<file path="config.mk">
export PLATFORM = ihp-sg13g2
export DESIGN_NAME = snoop_responder
export DESIGN_NICKNAME = d
export VERILOG_FILES = /design/src/rtl/snoop_responder.sv
export SDC_FILE = /design/constraint.sdc
export NUM_CORES = 1
export LEC_CHECK = 0
export ABC_CLOCK_PERIOD_IN_PS = 3500
export BUFFER_PORTS_ARGS = -buffer_cell sg13g2_buf_2
export CAP_MARGIN = 25
export CORE_MARGIN = 30
export CORE_UTILIZATION = 63
export DETAILED_ROUTE_END_ITERATION = 10
export PLACE_DENSITY_LB_ADDON = 0.05
export REMOVE_ABC_BUFFERS = 1
export SYNTH_ARGS = -nofsm -noshare
export SYNTH_HDL_FRONTEND = slang
export SYNTH_SLANG_ARGS = --single-unit
</file>
<file path="constraint.sdc">
create_clock -name clk -period 3.5 [get_ports clk]
set_input_delay 0.525 -clock clk [delete_from_list [all_inputs] [get_ports clk]]
set_output_delay 0.525 -clock clk [all_outputs]
set_load 0.1 [all_outputs]
</file>
<file path="src/rtl/snoop_responder.sv">
// Snoop side of one cache on the 15-bit snooping bus: watches resolved bus
// transactions, applies MSI transitions to a 4-line direct-mapped store and
// drives a write-back word when a remote miss hits a local Modified line.
// Also owns the processor-side write port of the line store.
module snoop_responder #(
  parameter int unsigned RESP_HOLD = 2,
  parameter int unsigned MY_ID     = 0
) (
  input  logic        clk,
  input  logic        rst_n,
  input  logic [14:0] bus_in,
  input  logic        bus_strobe,
  input  logic        own_emit,
  input  logic        lcl_wr_en,
  input  logic [2:0]  lcl_tag,
  input  logic [1:0]  lcl_state,
  input  logic [7:0]  lcl_data,
  output logic        lcl_wr_nack,
  output logic [14:0] bus_R_OUT,
  output logic        snoop_busy,
  output logic        proto_err,
  output logic        overrun
);

  localparam int unsigned TAG_W  = 3;
  localparam int unsigned MSG_W  = 3;
  localparam int unsigned DATA_W = 8;
  localparam int unsigned WORD_W = 15;
  localparam int unsigned LINES  = 4;
  localparam int unsigned IDX_W  = 2;
  localparam int unsigned ST_W   = 2;
  localparam int unsigned CNT_W  = 3;

  localparam logic [MSG_W-1:0] MSG_READ_MISS  = 3'b001;
  localparam logic [MSG_W-1:0] MSG_WRITE_MISS = 3'b010;
  localparam logic [MSG_W-1:0] MSG_INVALIDATE = 3'b011;
  localparam logic [MSG_W-1:0] MSG_WRITE_BACK = 3'b100;

  localparam logic [ST_W-1:0] LS_I = 2'b00;
  localparam logic [ST_W-1:0] LS_S = 2'b01;
  localparam logic [ST_W-1:0] LS_M = 2'b10;

  typedef enum logic [1:0] {
    ST_IDLE    = 2'd0,
    ST_LOOKUP  = 2'd1,
    ST_RESPOND = 2'd2
  } fsm_t;

  fsm_t               state_q, state_d;
  logic [TAG_W-1:0]   cap_tag_q, cap_tag_d;
  logic [MSG_W-1:0]   cap_msg_q, cap_msg_d;
  logic [CNT_W-1:0]   cnt_q, cnt_d;
  logic [WORD_W-1:0]  resp_q, resp_d;
  logic               nack_q, nack_d;
  logic               perr_q, perr_d;
  logic               ovr_q, ovr_d;

  logic [TAG_W-1:0]   line_tag_q  [LINES];
  logic [TAG_W-1:0]   line_tag_d  [LINES];
  logic [ST_W-1:0]    line_st_q   [LINES];
  logic [ST_W-1:0]    line_st_d   [LINES];
  logic [DATA_W-1:0]  line_data_q [LINES];
  logic [DATA_W-1:0]  line_data_d [LINES];

  logic [IDX_W-1:0]   snp_idx;
  logic [IDX_W-1:0]   wr_idx;
  logic               snp_hit;
  logic               strobe_acc;
  logic [ST_W-1:0]    wr_state;

  // Only tag and message of the bus word matter here; the rest is deliberately unused.
  logic unused_bits;
  assign unused_bits = ^{bus_in[8:0], 1'(MY_ID)};

  // Lookup address, hit detection and sanitised local write state.
  assign snp_idx    = cap_tag_q[IDX_W-1:0];
  assign wr_idx     = lcl_tag[IDX_W-1:0];
  assign snp_hit    = (line_st_q[snp_idx] != LS_I) && (line_tag_q[snp_idx] == cap_tag_q);
  assign strobe_acc = bus_strobe && !own_emit;
  assign wr_state   = (lcl_state == 2'b11) ? LS_I : lcl_state;

  // Next-state, line-store update and response decision.
  always_comb begin
    state_d     = state_q;
    cap_tag_d   = cap_tag_q;
    cap_msg_d   = cap_msg_q;
    cnt_d       = cnt_q;
    resp_d      = resp_q;
    nack_d      = 1'b0;
    perr_d      = perr_q;
    ovr_d       = ovr_q;
    line_tag_d  = line_tag_q;
    line_st_d   = line_st_q;
    line_data_d = line_data_q;

    unique case (state_q)
      ST_IDLE: begin
        if (strobe_acc) begin
          cap_tag_d = bus_in[14:12];
          cap_msg_d = bus_in[11:9];
          state_d   = ST_LOOKUP;
          if (lcl_wr_en) nack_d = 1'b1;
        end else if (lcl_wr_en) begin
          line_tag_d[wr_idx]  = lcl_tag;
          line_st_d[wr_idx]   = wr_state;
          line_data_d[wr_idx] = lcl_data;
        end
      end

      ST_LOOKUP: begin
        if (strobe_acc) ovr_d  = 1'b1;
        if (lcl_wr_en)  nack_d = 1'b1;
        state_d = ST_IDLE;
        if (snp_hit) begin
          unique case (cap_msg_q)
            MSG_READ_MISS: begin
              if (line_st_q[snp_idx] == LS_M) begin
                line_st_d[snp_idx] = LS_S;
                state_d            = ST_RESPOND;
              end
            end
            MSG_WRITE_MISS: begin
              if (line_st_q[snp_idx] == LS_M) state_d = ST_RESPOND;
              line_st_d[snp_idx] = LS_I;
            end
            MSG_INVALIDATE: begin
              if (line_st_q[snp_idx] == LS_M) perr_d = 1'b1;
              line_st_d[snp_idx] = LS_I;
            end
            default: ;
          endcase
        end
        if (state_d == ST_RESPOND) begin
          resp_d = {cap_tag_q, MSG_WRITE_BACK, 1'b1, line_data_q[snp_idx]};
          cnt_d  = CNT_W'(RESP_HOLD);
        end
      end

      ST_RESPOND: begin
        if (strobe_acc) ovr_d  = 1'b1;
        if (lcl_wr_en)  nack_d = 1'b1;
        if (cnt_q <= CNT_W'(1)) begin
          cnt_d   = '0;
          resp_d  = '0;
          state_d = ST_IDLE;
        end else begin
          cnt_d = cnt_q - CNT_W'(1);
        end
      end

      default: state_d = ST_IDLE;
    endcase
  end

  // State, line store and registered outputs with synchronous reset.
  always_ff @(posedge clk) begin
    if (!rst_n) begin
      state_q   <= ST_IDLE;
      cap_tag_q <= '0;
      cap_msg_q <= '0;
      cnt_q     <= '0;
      resp_q    <= '0;
      nack_q    <= 1'b0;
      perr_q    <= 1'b0;
      ovr_q     <= 1'b0;
      for (int i = 0; i < LINES; i++) begin
        line_tag_q[i]  <= '0;
        line_st_q[i]   <= LS_I;
        line_data_q[i] <= '0;
      end
    end else begin
      state_q     <= state_d;
      cap_tag_q   <= cap_tag_d;
      cap_msg_q   <= cap_msg_d;
      cnt_q       <= cnt_d;
      resp_q      <= resp_d;
      nack_q      <= nack_d;
      perr_q      <= perr_d;
      ovr_q       <= ovr_d;
      line_tag_q  <= line_tag_d;
      line_st_q   <= line_st_d;
      line_data_q <= line_data_d;
    end
  end

  assign bus_R_OUT   = resp_q;
  assign lcl_wr_nack = nack_q;
  assign proto_err   = perr_q;
  assign overrun     = ovr_q;
  assign snoop_busy  = (state_q != ST_IDLE);

endmodule

</file>
==> results.md, run 1 <==
- The run finished, with violations left.
- The checks that failed: fanout limit.
- The worst-case IR drop observed on VDD is 1.604 mV.
- The die is 170.1 um tall.
- The biggest fanout along the worst timing path is 8.
- The startpoint class of the critical path is a flop.
- Summing the areas of all compound-gate instances in the mapped netlist gives ~5.4% of the synthesized area.
- The critical path start-end classification is reg -> reg.
- The number of max-fanout violations in the final report is 1.
- Entering global routing, the biggest net connects 17 pins.
- The wire length the detailed router placed on Metal2 is around 7300 um.
- The leakage power is 247.1 nW.
- The number of instances resized during post-cts repair is 0.
- The commonest register cell after synthesis is dfrbpq_1.
- In this run the remaining antenna-violating nets after routing total 0.
- The Metal3 capacity usage during global routing is under 10%.
- Global routing consumed, over all layers together, approximately 6.5% of the routing resources.
- The buffer levels on the longest clock path is 2.
- Counting distinct cell types in the post-synthesis netlist gives 29.
- The gate count after technology mapping is 403.
- In the synthesized netlist, mux cells make up 17.86% of the area.
- The via count of the first global-routing pass was 3179.
- In the final design database the tool counted 572 nets.
- The post-cts hold buffer count is 0.
- The aggregate negative setup slack is 0 ns.
- Of the available clock period, the critical path in the final layout requires 59.99%.
- The detailed router finished its first iteration with 206 violations.
- The max-slew violation total from the final report is 0.
- The top cell type by area accounts for approximately half of the synthesized area.
- Setup violations remaining at the end of the flow were counted as 0.
- The clock period could shrink to around 2.1 ns.
- The initial antenna violation count was 0.
- The pin slew with the least headroom to its limit is about 0.37 ns.
- For this run, the number of Yosys warnings is 1.
- The congestion estimate from routability-driven global placement came to 0.4898.
- Cells with a size suffix above 1 make up 10.58% of the layout.
- The Metal4 demand-to-capacity share in global routing is 0%.
- The tapcell count is 0.
- In the routed design, unresolved DRC markers number 0.
- The top cell types in the final layout, fill and taps aside, are dfrbpq_1, tiehi, and2_1.
- The slowest stage of the critical path is the dfrbpq_1 cell.
- After detailed routing, the number of vias per cell comes to 5.879.
- After global routing the overflow that remains totals 0.
- The main combinational cell family by area after synthesis is simple AND/OR/NAND/NOR gates.
- The worst path arrival time is 2.28 ns.
- The synthesized-area fraction occupied by xor and xnor cells is less than 1%.
- The CTS H-tree depth is 4.
- The top-level I/O count is 52.
- The wire length of the first global-routing pass is around 21000 um.
- Clock-pin slew was measured on the worst setup and hold paths at roughly 0.030 ns.
- Synthesis inferred 78 register bits.
- In this run the post-CTS setup repair buffer count came out at 0.
- The worst-case headroom to the max-slew limit is between 80% and 90%.
- 0 antenna diodes ended up in the layout.
- The critical path goes through buf_1 > buf_1 > mux4_1 > or2_1 > nand4_1 > buf_1 > buf_1 > nor2_1 > nor4_1.
- The number of detailed-route iterations in the first pass is 4.
- TritonCTS built the clock tree.
- Across the routed clock network, the largest skew measured is 0.004480 ns.
- The number of buffers added by the clock tree synthesis step is 17.
- The worst hold path belongs to the class reg -> reg.
- The total wirelength of the detailed-routed design is approximately 13000 um.
- The final hold violation count came to 0.
- After floorplanning, the core was sized to cover 12000 um^2.
- The wire length on Metal3 is about 6000 um.
- Power spread over the standard cell area amounts to 218.6 nW/um^2.
- After detailed routing, the average wire length per cell comes to 25.01 um.
- Setup repair after global routing left no endpoint under its margin.
- The worst setup path is captured at a flop.
- The initial standard-cell utilization of the core is between 60% and 70%.
- By area the synthesized netlist is led by dfrbpq_1, mux2_1, and2_1.
- The most numerous cell type found on the critical path is buf_1.
- Detailed placement ended at an HPWL of 10250 um.
- Clock latency on the worst-skew pair, taken at its later pin, is 0.33 ns.
- The layout overhead on the synthesized area is 16.08%.
- The synthesized netlist devotes between 20 and 25% of its cell area to simple gates.
- The CTS root buffer is buf_4.
- The biggest area contributor in the post-synthesis netlist is dfrbpq_1.
- The detailed router placed 3169 vias in this run.
- The number of standard-cell rows in the floorplan is 29.
- The design draws 1.938 mW.
- The global-route layer with the greatest usage is Metal2.
- The die covers 28940 um^2.
- The clock sink count is 78.
- Averaged over all synthesized cells, the footprint is 18.95 um^2.
- The synthesized netlist occupies a cell area of 7639 um^2.
- In the global route stage, Metal2 resource usage came out at between 10% and 20%.
- The port buffer count is 40.
- The chip width is 170.1 um.
- Sequential cells were found to cover 50.02% of the synthesized design area.
- Static timing analysis puts the maximum clock frequency at roughly 480 MHz.
- The routed design uses 322 um of Metal4 wire.
- The number of violations of the max-capacitance limit is 0.
- The data required time at the worst endpoint is about 3.7 ns.
- The maximum single-stage delay on the critical path is 0.38 ns.
-- cell usage after synthesis (3+ instances only) --
cell and instances:
mux4_1 12, buf_1 22, nand2b_1 8, buf_4 4, and2_1 56, nand3_1 28
nand4_1 13, nor2b_1 11, and3_1 17, mux2_1 50, buf_2 7, nor2_1 11
inv_1 11, nor4_1 3, dfrbpq_1 78, nor3_1 5, nand2_1 12, o21ai_1 23
a21oi_1 20
-- per-layer routing --
metal	vias to the layer above	part of all wire (%)
Metal1	1674	-
Metal2	1418	54
Metal3	74	43
Metal4	3	2.4
Metal5	-	0.18
-- where the power goes --
part           switching [mW]  total, mW  internal [mW]
Clock                   0.232      0.578          0.346
Combinational          0.0674      0.123         0.0556
Sequential            0.00911       1.24           1.23
-- cell families after synthesis --
logic type | after synthesis
AO/OA/AOI/OAI | 45
flip-flops | 78
AND/OR/NAND/NOR | 168
XOR/XNOR | 2
other | 2
buffers and inverters | 46
multiplexers | 62
-- registers in the layout (all words and copies together), names as in the netlist --
register     flops
overrun          1
line_tag_q      12
lcl_wr_nack      1
state_q          2
proto_err        1
bus_R_OUT       12
cnt_q            3
line_st_q        8
cap_msg_q        3
line_data_q     32
cap_tag_q        3
-- cell type report --
class,instances,area [um^2]
clock inverter,2,10.89
clock buffer,17,391.9
fill,522,3130
multi-input combinational,277,3393
sequential,78,3821
tie,80,580.6
inverter,11,59.88
timing repair buffer,74,609.6
-- per-stage QoR --
stage | area [um^2] | std cells | utilization (%) | hold slack (ns) | setup slack (ns)
3_5_place_dp | 8464 | 520 | 70.55 | 0.2708 | 1.433
5_1_grt | 8867 | 539 | 73.91 | 0.2879 | 1.264
6_report | 8867 | 539 | 73.91 | 0.2773 | 1.400
2_1_floorplan | 7855 | 446 | - | 0.2588 | 1.353
3_3_place_gp | 8464 | 520 | 70.55 | 0.2682 | 1.498
4_1_cts | 8867 | 539 | 73.91 | 0.2809 | 1.423
-- critical path, delay by kind of cell (launching register included) --
family | cells | cell delay, ns
simple gates | 4 | 0.47
flops | 1 | 0.38
buf+inv | 4 | 0.81
mux | 1 | 0.30
-- final timing paths --
| path | start | end | slack, ns | depth (start not counted) |
|---|---|---|---|---|
| setup / recovery | cap_tag_q[0] | cnt_q[2] | 1.40 | 9 |
| hold / removal | line_tag_q[10] | line_tag_q[10] | 0.28 | 1 |
| setup reg to reg | cap_tag_q[0] | cnt_q[2] | 1.40 | 9 |
| hold reg to reg | line_tag_q[10] | line_tag_q[10] | 0.28 | 1 |
(Power assumes the default switching activity.)
==> run 2: changes to the inputs <==
--- a/config.mk
+++ b/config.mk
@@ -5,11 +5,11 @@
 export SDC_FILE = /design/constraint.sdc
 export NUM_CORES = 1
 export LEC_CHECK = 0
-export ABC_CLOCK_PERIOD_IN_PS = 3500
+export ABC_CLOCK_PERIOD_IN_PS = 1990
 export BUFFER_PORTS_ARGS = -buffer_cell sg13g2_buf_2
 export CAP_MARGIN = 25
 export CORE_MARGIN = 30
-export CORE_UTILIZATION = 63
+export CORE_UTILIZATION = 58
 export DETAILED_ROUTE_END_ITERATION = 10
 export PLACE_DENSITY_LB_ADDON = 0.05
 export REMOVE_ABC_BUFFERS = 1
==> constraint.sdc (replaced) <==
create_clock -name clk -period 1.99 [get_ports clk]
set_input_delay 0.2985 -clock clk [delete_from_list [all_inputs] [get_ports clk]]
set_output_delay 0.2985 -clock clk [all_outputs]
set_load 0.1 [all_outputs]
==> run 2 against run 1 <==
Worst setup slack worse by 1.2 ns. Highest routed layer unchanged. Sequential share of layout area fell by 0.33 points. The run still ends with fanout limit unresolved. Routed wire length grew 3.1%. Hold slack worse by 0.15 ns. Critical path type unchanged.
==> results.md, run 2 (synthesis results as in run 1) <==
- The number of instances resized during post-cts repair came to 0 (unchanged).
- The layout filler cell count is 621 (+19%).
- The final number of setup-violating endpoints came to 0 (unchanged).
- The number of max-fanout violations in the final report is 1 (unchanged).
- The power density of the placed cells is 380.5 nW/um^2 (+74%).
- The vias per cell is 5.912 (+0.55%).
- The initial standard-cell utilization of the core is 58.96% (-4.7 points).
- The share of power burned in registers is 64.0% (+0.2 points).
- The worst-case headroom to the max-slew limit was 80.21% (-5.1 points).
- The clock sink count is 78 (unchanged).
- STA classifies the critical path startpoint as a flop.
- The CTS H-tree depth is 4 (unchanged).
- The number of setup buffers added after CTS is 0 (unchanged).
- The max-slew violation total from the final report was 0 (unchanged).
- The full die area is 30540 um^2 (+5.5%).
- The worst-case reg-to-reg path depth is 5 (-4).
- The post-route core utilization is 68.98% (-4.9 points).
- The placeable core region came to 12950 um^2 (+8.0%).
- The TritonCTS clock tree is done.
- The flow ran to the end, but the final reports show violations.
- The final critical-path setup slack came to 0.1827 ns (-1.218 ns).
- The worst slack after detailed placement is 0.1937 ns (-1.239 ns).
- The number of standard-cell rows in the floorplan is 30 (+3.4%).
- The critical path is of the reg -> reg type.
- The final hold violation count is 0 (unchanged).
- The number of flip-flops in the largest register is 32 (unchanged).
- The data required time at the worst endpoint is 2.20 ns (-1.48 ns).
- The layout overhead on the synthesized area is 16.98%.
- The CTS root buffer is buf_4.
- The leakage power is 298.0 nW (+21%).
- The multi-input combinational cell area is 3393 um^2 (unchanged).
- The initial antenna violation count came to 0 (unchanged).
- The biggest fanout along the worst timing path is 6 (-2).
- The vertical extent of the die is 174.8 um (+2.7%).
- Setup repair after global routing left no endpoint under its margin.
- The worst supply voltage drop on vdd came to 4.122 mV (+160%).
- The via total after detailed routing was 3222 (+1.7%).
- The remaining routing DRC violations is 0 (unchanged).
- The final clock period utilization by the worst path is 90.82% (+31 points).
- The pin slew with the least headroom to its limit is 0.4963 ns (+0.1274 ns).
- The net switching fraction of the power came to 15.62% (-0.30 points).
- The net total in the final layout was 578 (+1.0%).
- The number of cells on the worst hold path was 2 (+1).
- The worst clock skew came to 0.003919 ns (-0.0005612 ns).
- The clock-pin transition on the worst setup and hold timing paths is 0.03 ns (about the same).
- The number of detailed-route iterations in the first pass came to 5 (+1).
- The antenna diode instance count was 0 (unchanged).
- The register bank with the most flops is line_data_q.
- The total half-perimeter wirelength after legalization and detailed placement is 10950 um (+6.9%).
- The maximum number of pins on one net before global-route repair is 17 (unchanged).
- The port buffer count is 40 (unchanged).
- The min-delay analysis places its worst path in the category in -> reg.
- The final RePlAce weighted congestion is 0.5068 (+3.5%).
- The cell-internal power was 2.868 mW (+76%).
- The wire length of the first global-routing pass is 21810 um (+2.2%).
- The chip width is 174.8 um (+2.7%).
- The initial detailed-routing violation count is 163 (-21%).
- The fraction of final layout cells with drive strength greater than 1 is 11.01% (+0.43 points).
- The tapcell count is 0 (unchanged).
- The maximum clock rate is 553.3 MHz (+16%).
- The checks that failed: fanout limit.
- The worst path arrival time is 2.02 ns (-0.26 ns).
- The number of violations of the max-capacitance limit is 0 (unchanged).
- The total wirelength of the detailed-routed design is 13900 um (+3.1%).
- The instance area at placement is 8533 um^2 (+0.81%).
- The sort of element at the end of the critical path is a flop.
- The number of antenna-violating nets in the routed design came to 0 (unchanged).
- The total design power is 3.400 mW (+75%).
- The aggregate global routing overflow was 0 (unchanged).
- The post-cts hold buffer count is 0 (unchanged).
- In the layout the commonest cells are dfrbpq_1, tiehi, and2_1.
- The final critical delay including setup and external delays is 1.807 ns (-0.2924 ns).
- The clock network latency to the later pin of the worst-skew pair is 0.34 ns (about the same).
- The buffer levels on the longest clock path is 2 (unchanged).
- The finished layout cell area is 8936 um^2 (+0.78%).
- The top-level I/O count is 52 (unchanged).
- The clock group share of total power is 29.5% (-0.3 points).
- The share of power burned in combinational logic came to 6.5% (about the same).
- The switching power total is 530.9 uW (+72%).
- The number of buffers added by the clock tree synthesis step is 17 (unchanged).
- The average routed wire per standard cell is 25.50 um (+2.0%).
- The global-route total usage across every layer was 6.248% (-0.26 points).
- The via count of the first global-routing pass is 3276 (+3.1%).
- The area of all sequential standard cells is 3821 um^2 (unchanged).
## run 2: area by class of cell
cell class | count | share of cell area (%)
tie cells | 80 | 6.497
inverters | 11 | 0.6701
clock inverters | 2 | 0.1218
clock buffers | 17 | 4.386
repair buffers | 80 | 7.594
multi-input cells | 277 | 37.97
flip-flops and latches | 78 | 42.76
## run 2: power groups by stage
stage / registers, mW / logic, mW / clock network [mW]
after floorplan: 2.20 / 0.135 / 0
after global placement: 2.20 / 0.213 / 0
after detailed placement: 2.20 / 0.217 / 0
after CTS: 2.18 / 0.218 / 1.03
after global routing: 2.18 / 0.241 / 1.08
final: 2.18 / 0.222 / 1.00
## run 2: metal layers
metal / wire, um / share of wire, % / vias to the layer above / track usage [%]
Metal5: 47 / 0.34 / - / 0
Metal4: 183 / 1.3 / 5 / 0
Metal3: 5941 / 43 / 52 / 9.683
Metal2: 7727 / 56 / 1472 / 16.00
Metal1: - / - / 1693 / -
## run 2: final timing paths
check,from,end,slack (ns)
hold / removal,lcl_wr_en,lcl_wr_nack,0.13
setup reg to reg,cap_tag_q[0],line_st_q[7],0.18
setup / recovery,cap_tag_q[0],line_st_q[7],0.18
hold reg to reg,line_tag_q[7],line_tag_q[7],0.28
## run 2: worst max-delay path, stage by stage, from the launching register on
cell and delay (ns):
dfrbpq_1 0.29, mux4_1 0.28, xnor2_1 0.10, nand4_1 0.45, o21ai_1 0.33, mux2_1 0.23
## run 2: through the flow
step | TNS [ns] | instances | hold WS (ns)
finish | 0 | 545 | 0.1266
global route | 0 | 545 | 0.09968
CTS | 0 | 545 | 0.1173
detailed placement | 0 | 526 | 0.2714
global placement | 0 | 526 | 0.2686
floorplan | -1.260 | 446 | 0.2588
==> run 3: changes to the inputs <==
--- a/config.mk
+++ b/config.mk
@@ -11,6 +11,7 @@
 export CORE_MARGIN = 30
 export CORE_UTILIZATION = 58
 export DETAILED_ROUTE_END_ITERATION = 10
+export GPL_TIMING_DRIVEN = 0
 export PLACE_DENSITY_LB_ADDON = 0.05
 export REMOVE_ABC_BUFFERS = 1
 export SYNTH_ARGS = -nofsm -noshare
==> run 3 against run 2 <==
The run still ends with fanout limit unresolved. Hold slack hardly changed. Global-route usage is 0.57 points higher. Count of clock-buffer cells in the layout unchanged. Combinational power up 5%. Clock skew is essentially flat. Fmax is 3.2% lower. Sequential power hardly changed. First-iteration DRC count is 38% higher. Design area up 0.81%. Cell count up 1.5%. Critical endpoint is now line_st_q[3]. Largest cell class unchanged. Highest routed layer unchanged.
==> results.md, run 3 (synthesis results as in run 1) <==
- The worst clock skew is 0.003700 ns (-0.0002194 ns).
- The placeable core region is 12950 um^2 (unchanged).
- The biggest fanout along the worst timing path is 8 (+2).
- The final non-filler cell total came to 553 (+1.5%).
- Walking the worst path, the cells encountered are buf_8 > buf_4 > buf_2 > mux4_1 > or2_1 > nand4_1 > buf_2 > o21ai_1 > mux2_1.
- The cell with the most instances on the worst path is buf_2.
- The worst-case reg-to-reg path depth came to 9 (+4).
- The tapcell count is 0 (unchanged).
- The full die area is 30540 um^2 (unchanged).
- The initial detailed-routing violation count is 225 (+38%).
- The port buffer count is 40 (unchanged).
- The origin of the critical flop-to-flop path is cap_tag_q[0].
- The number of buffers added by the clock tree synthesis step is 17 (unchanged).
- The clock network latency to the later pin of the worst-skew pair is 0.34 ns (about the same).
- The max-slew violation total from the final report came to 0 (unchanged).
- The number of detailed-route iterations in the first pass is 4 (-1).
- The number of antenna-violating nets in the routed design came to 0 (unchanged).
- The maximum clock rate was 535.7 MHz (-3.2%).
- The worst setup path is of the reg -> reg kind.
- The wire length the detailed router placed on Metal2 is 7652 um (-0.97%).
- The worst-case hold path end point is lcl_wr_nack.
- Counting flops per register, the top entry is line_data_q.
- The post-route core utilization is 69.54% (+0.56 points).
- The number of cells on the worst hold path is 2 (unchanged).
- The worst-case headroom to the max-slew limit is 85.40% (+5.2 points).
- The slowest stage cell on the critical path is dfrbpq_1.
- The total half-perimeter wirelength after legalization and detailed placement was 11520 um (+5.2%).
- The antenna diode instance count is 0 (unchanged).
- The instance area at placement was 8551 um^2 (+0.21%).
- The finished layout cell area is 9009 um^2 (+0.81%).
- The initial antenna violation count is 0 (unchanged).
- The vias per cell is 6.096 (+3.1%).
- The number of flip-flops in the largest register is 32 (unchanged).
- The worst supply voltage drop on vdd is 4.398 mV (+6.7%).
- The data required time at the worst endpoint is 2.21 ns (about the same).
- The via count of the first global-routing pass is 3462 (+5.7%).
- The number of violations of the max-capacitance limit is 0 (unchanged).
- The clock-pin transition on the worst setup and hold timing paths is 0.03 ns (about the same).
- The clock sink count is 78 (unchanged).
- The number of standard-cell rows in the floorplan is 30 (unchanged).
- The aggregate negative setup slack was 0 ns (unchanged).
- The aggregate global routing overflow was 0 (unchanged).
- The checks that failed: fanout limit.
- The routed length on Metal4 is 768 um (+320%).
- The layout filler cell count is 617 (-0.64%).
- The maximum number of pins on one net before global-route repair is 17 (unchanged).
- The final RePlAce weighted congestion is 0.5002 (-1.3%).
- The number of max-fanout violations in the final report was 1 (unchanged).
- The global-route total usage across every layer was 6.821% (+0.57 points).
- The remaining routing DRC violations is 0 (unchanged).
- The multi-input combinational cell area is 3393 um^2 (unchanged).
- The wire length on Metal3 was 6887 um (+16%).
- The endpoint identified for the worst register-to-register timing path is line_st_q[3].
- The worst path arrival time is 2.08 ns (+0.06 ns).
- The worst slack after detailed placement is -0.7275 ns (-0.9212 ns).
- The net total in the final layout was 586 (+1.4%).
- The internal reg-to-reg setup slack is 0.12 ns (-0.06 ns).
- The class of the most critical hold timing path is in -> reg.
- The library cells used most frequently in the layout, excluding fill and tap cells, are dfrbpq_1, tiehi, and2_1.
- The chip width is 174.8 um (unchanged).
- The sort of element at the end of the critical path is a flop.
- The vertical extent of the die is 174.8 um (unchanged).
- The CTS H-tree depth is 4 (unchanged).
- The TritonCTS clock tree is done.
- The leakage power was 293.3 nW (-1.6%).
- The final number of setup-violating endpoints is 0 (unchanged).
- The worst hold path begins at lcl_wr_en.
- The power density of the placed cells is 380.1 nW/um^2 (-0.10%).
- The average routed wire per standard cell is 27.74 um (+8.8%).
- The pin slew with the least headroom to its limit is 0.3660 ns (-0.1303 ns).
- The final hold violation count is 0 (unchanged).
- The final clock period utilization by the worst path is 93.81% (+3.0 points).
- The via total after detailed routing is 3371 (+4.6%).
- The placed cell count was 532 (+1.1%).
- The buffer levels on the longest clock path is 2 (unchanged).
- The fraction of final layout cells with drive strength greater than 1 is 11.75% (+0.74 points).
- The worst hold slack after final layout is 0.1270 ns (+0.0003990 ns).
- CTS placed an instance of buf_4 at the clock tree root.
- The final critical-path setup slack is 0.1233 ns (-0.05945 ns).
- The final critical delay including setup and external delays is 1.867 ns (+0.05945 ns).
- The layout overhead on the synthesized area is 17.93%.
- The top-level I/O count came to 52 (unchanged).
- The maximum single-stage delay on the critical path is 0.25 ns (-0.20 ns).
- The total wirelength of the detailed-routed design is 15340 um (+10%).
- Setup repair after global routing left no endpoint under its margin.
- The initial standard-cell utilization of the core is 58.96% (unchanged).
- The wire length of the first global-routing pass is 23430 um (+7.4%).
- The area of all sequential standard cells is 3821 um^2 (unchanged).
- The startpoint class of the critical path is a flop.
- The total design power is 3.424 mW (+0.71%).
- The run finished, with violations left.
## run 3: changes by cell type in the layout (fill, tap and decap cells not counted), sizes merged
cell | before | now
buf | 97 | 105
## run 3: how the worst max path moves through the flow
stage | from | end | slack [ns]
6_report | cap_tag_q[0] | line_st_q[3] | 0.12
5_1_grt | cap_tag_q[0] | bus_R_OUT[2] | 0.04
2_1_floorplan | cap_tag_q[0] | line_st_q[0] | -0.16
3_3_place_gp | cap_tag_q[0] | line_st_q[6] | -0.87
3_5_place_dp | cap_tag_q[0] | bus_R_OUT[0] | -0.73
4_1_cts | cap_tag_q[1] | line_st_q[3] | 0.06
## run 3: final cells by class
type                       count  share of cell area [%]
multi-input combinational    277                   37.66
tie                           80                   6.445
sequential                    78                   42.42
timing repair buffer          88                   8.338
clock buffer                  17                   4.350
clock inverter                 2                  0.1208
inverter                      11                  0.6647
## run 3: metal layers
metal | part of all wire (%) | vias to the layer above | GRT usage (%)
Metal5 | 0.22 | - | 0
Metal4 | 5.0 | 5 | 0.2170
Metal3 | 45 | 111 | 10.91
Metal2 | 50 | 1557 | 16.81
Metal1 | - | 1698 | -
## run 3: where the power goes
part	total (mW)	internal (mW)	switching, mW
Clock	1.02	0.609	0.407
Sequential	2.17	2.16	0.0137
Combinational	0.234	0.103	0.131
Total	3.42	2.87	0.552
## run 3: worst max-delay path: cells and delay by family (launching register included)
kind,cells,cell delay [ns]
AOI/OAI and AO/OA,1,0.20
buffers and inverters,4,0.63
DFF,1,0.25
muxes,2,0.41
and+or+nand+nor,2,0.25
## run 3: timing repair
action / CTS / global route
setup buffers: 1 / 2
setup endpoints to repair: 25 / 18
resized for setup: 9 / 3
hold buffers: 0 / 0
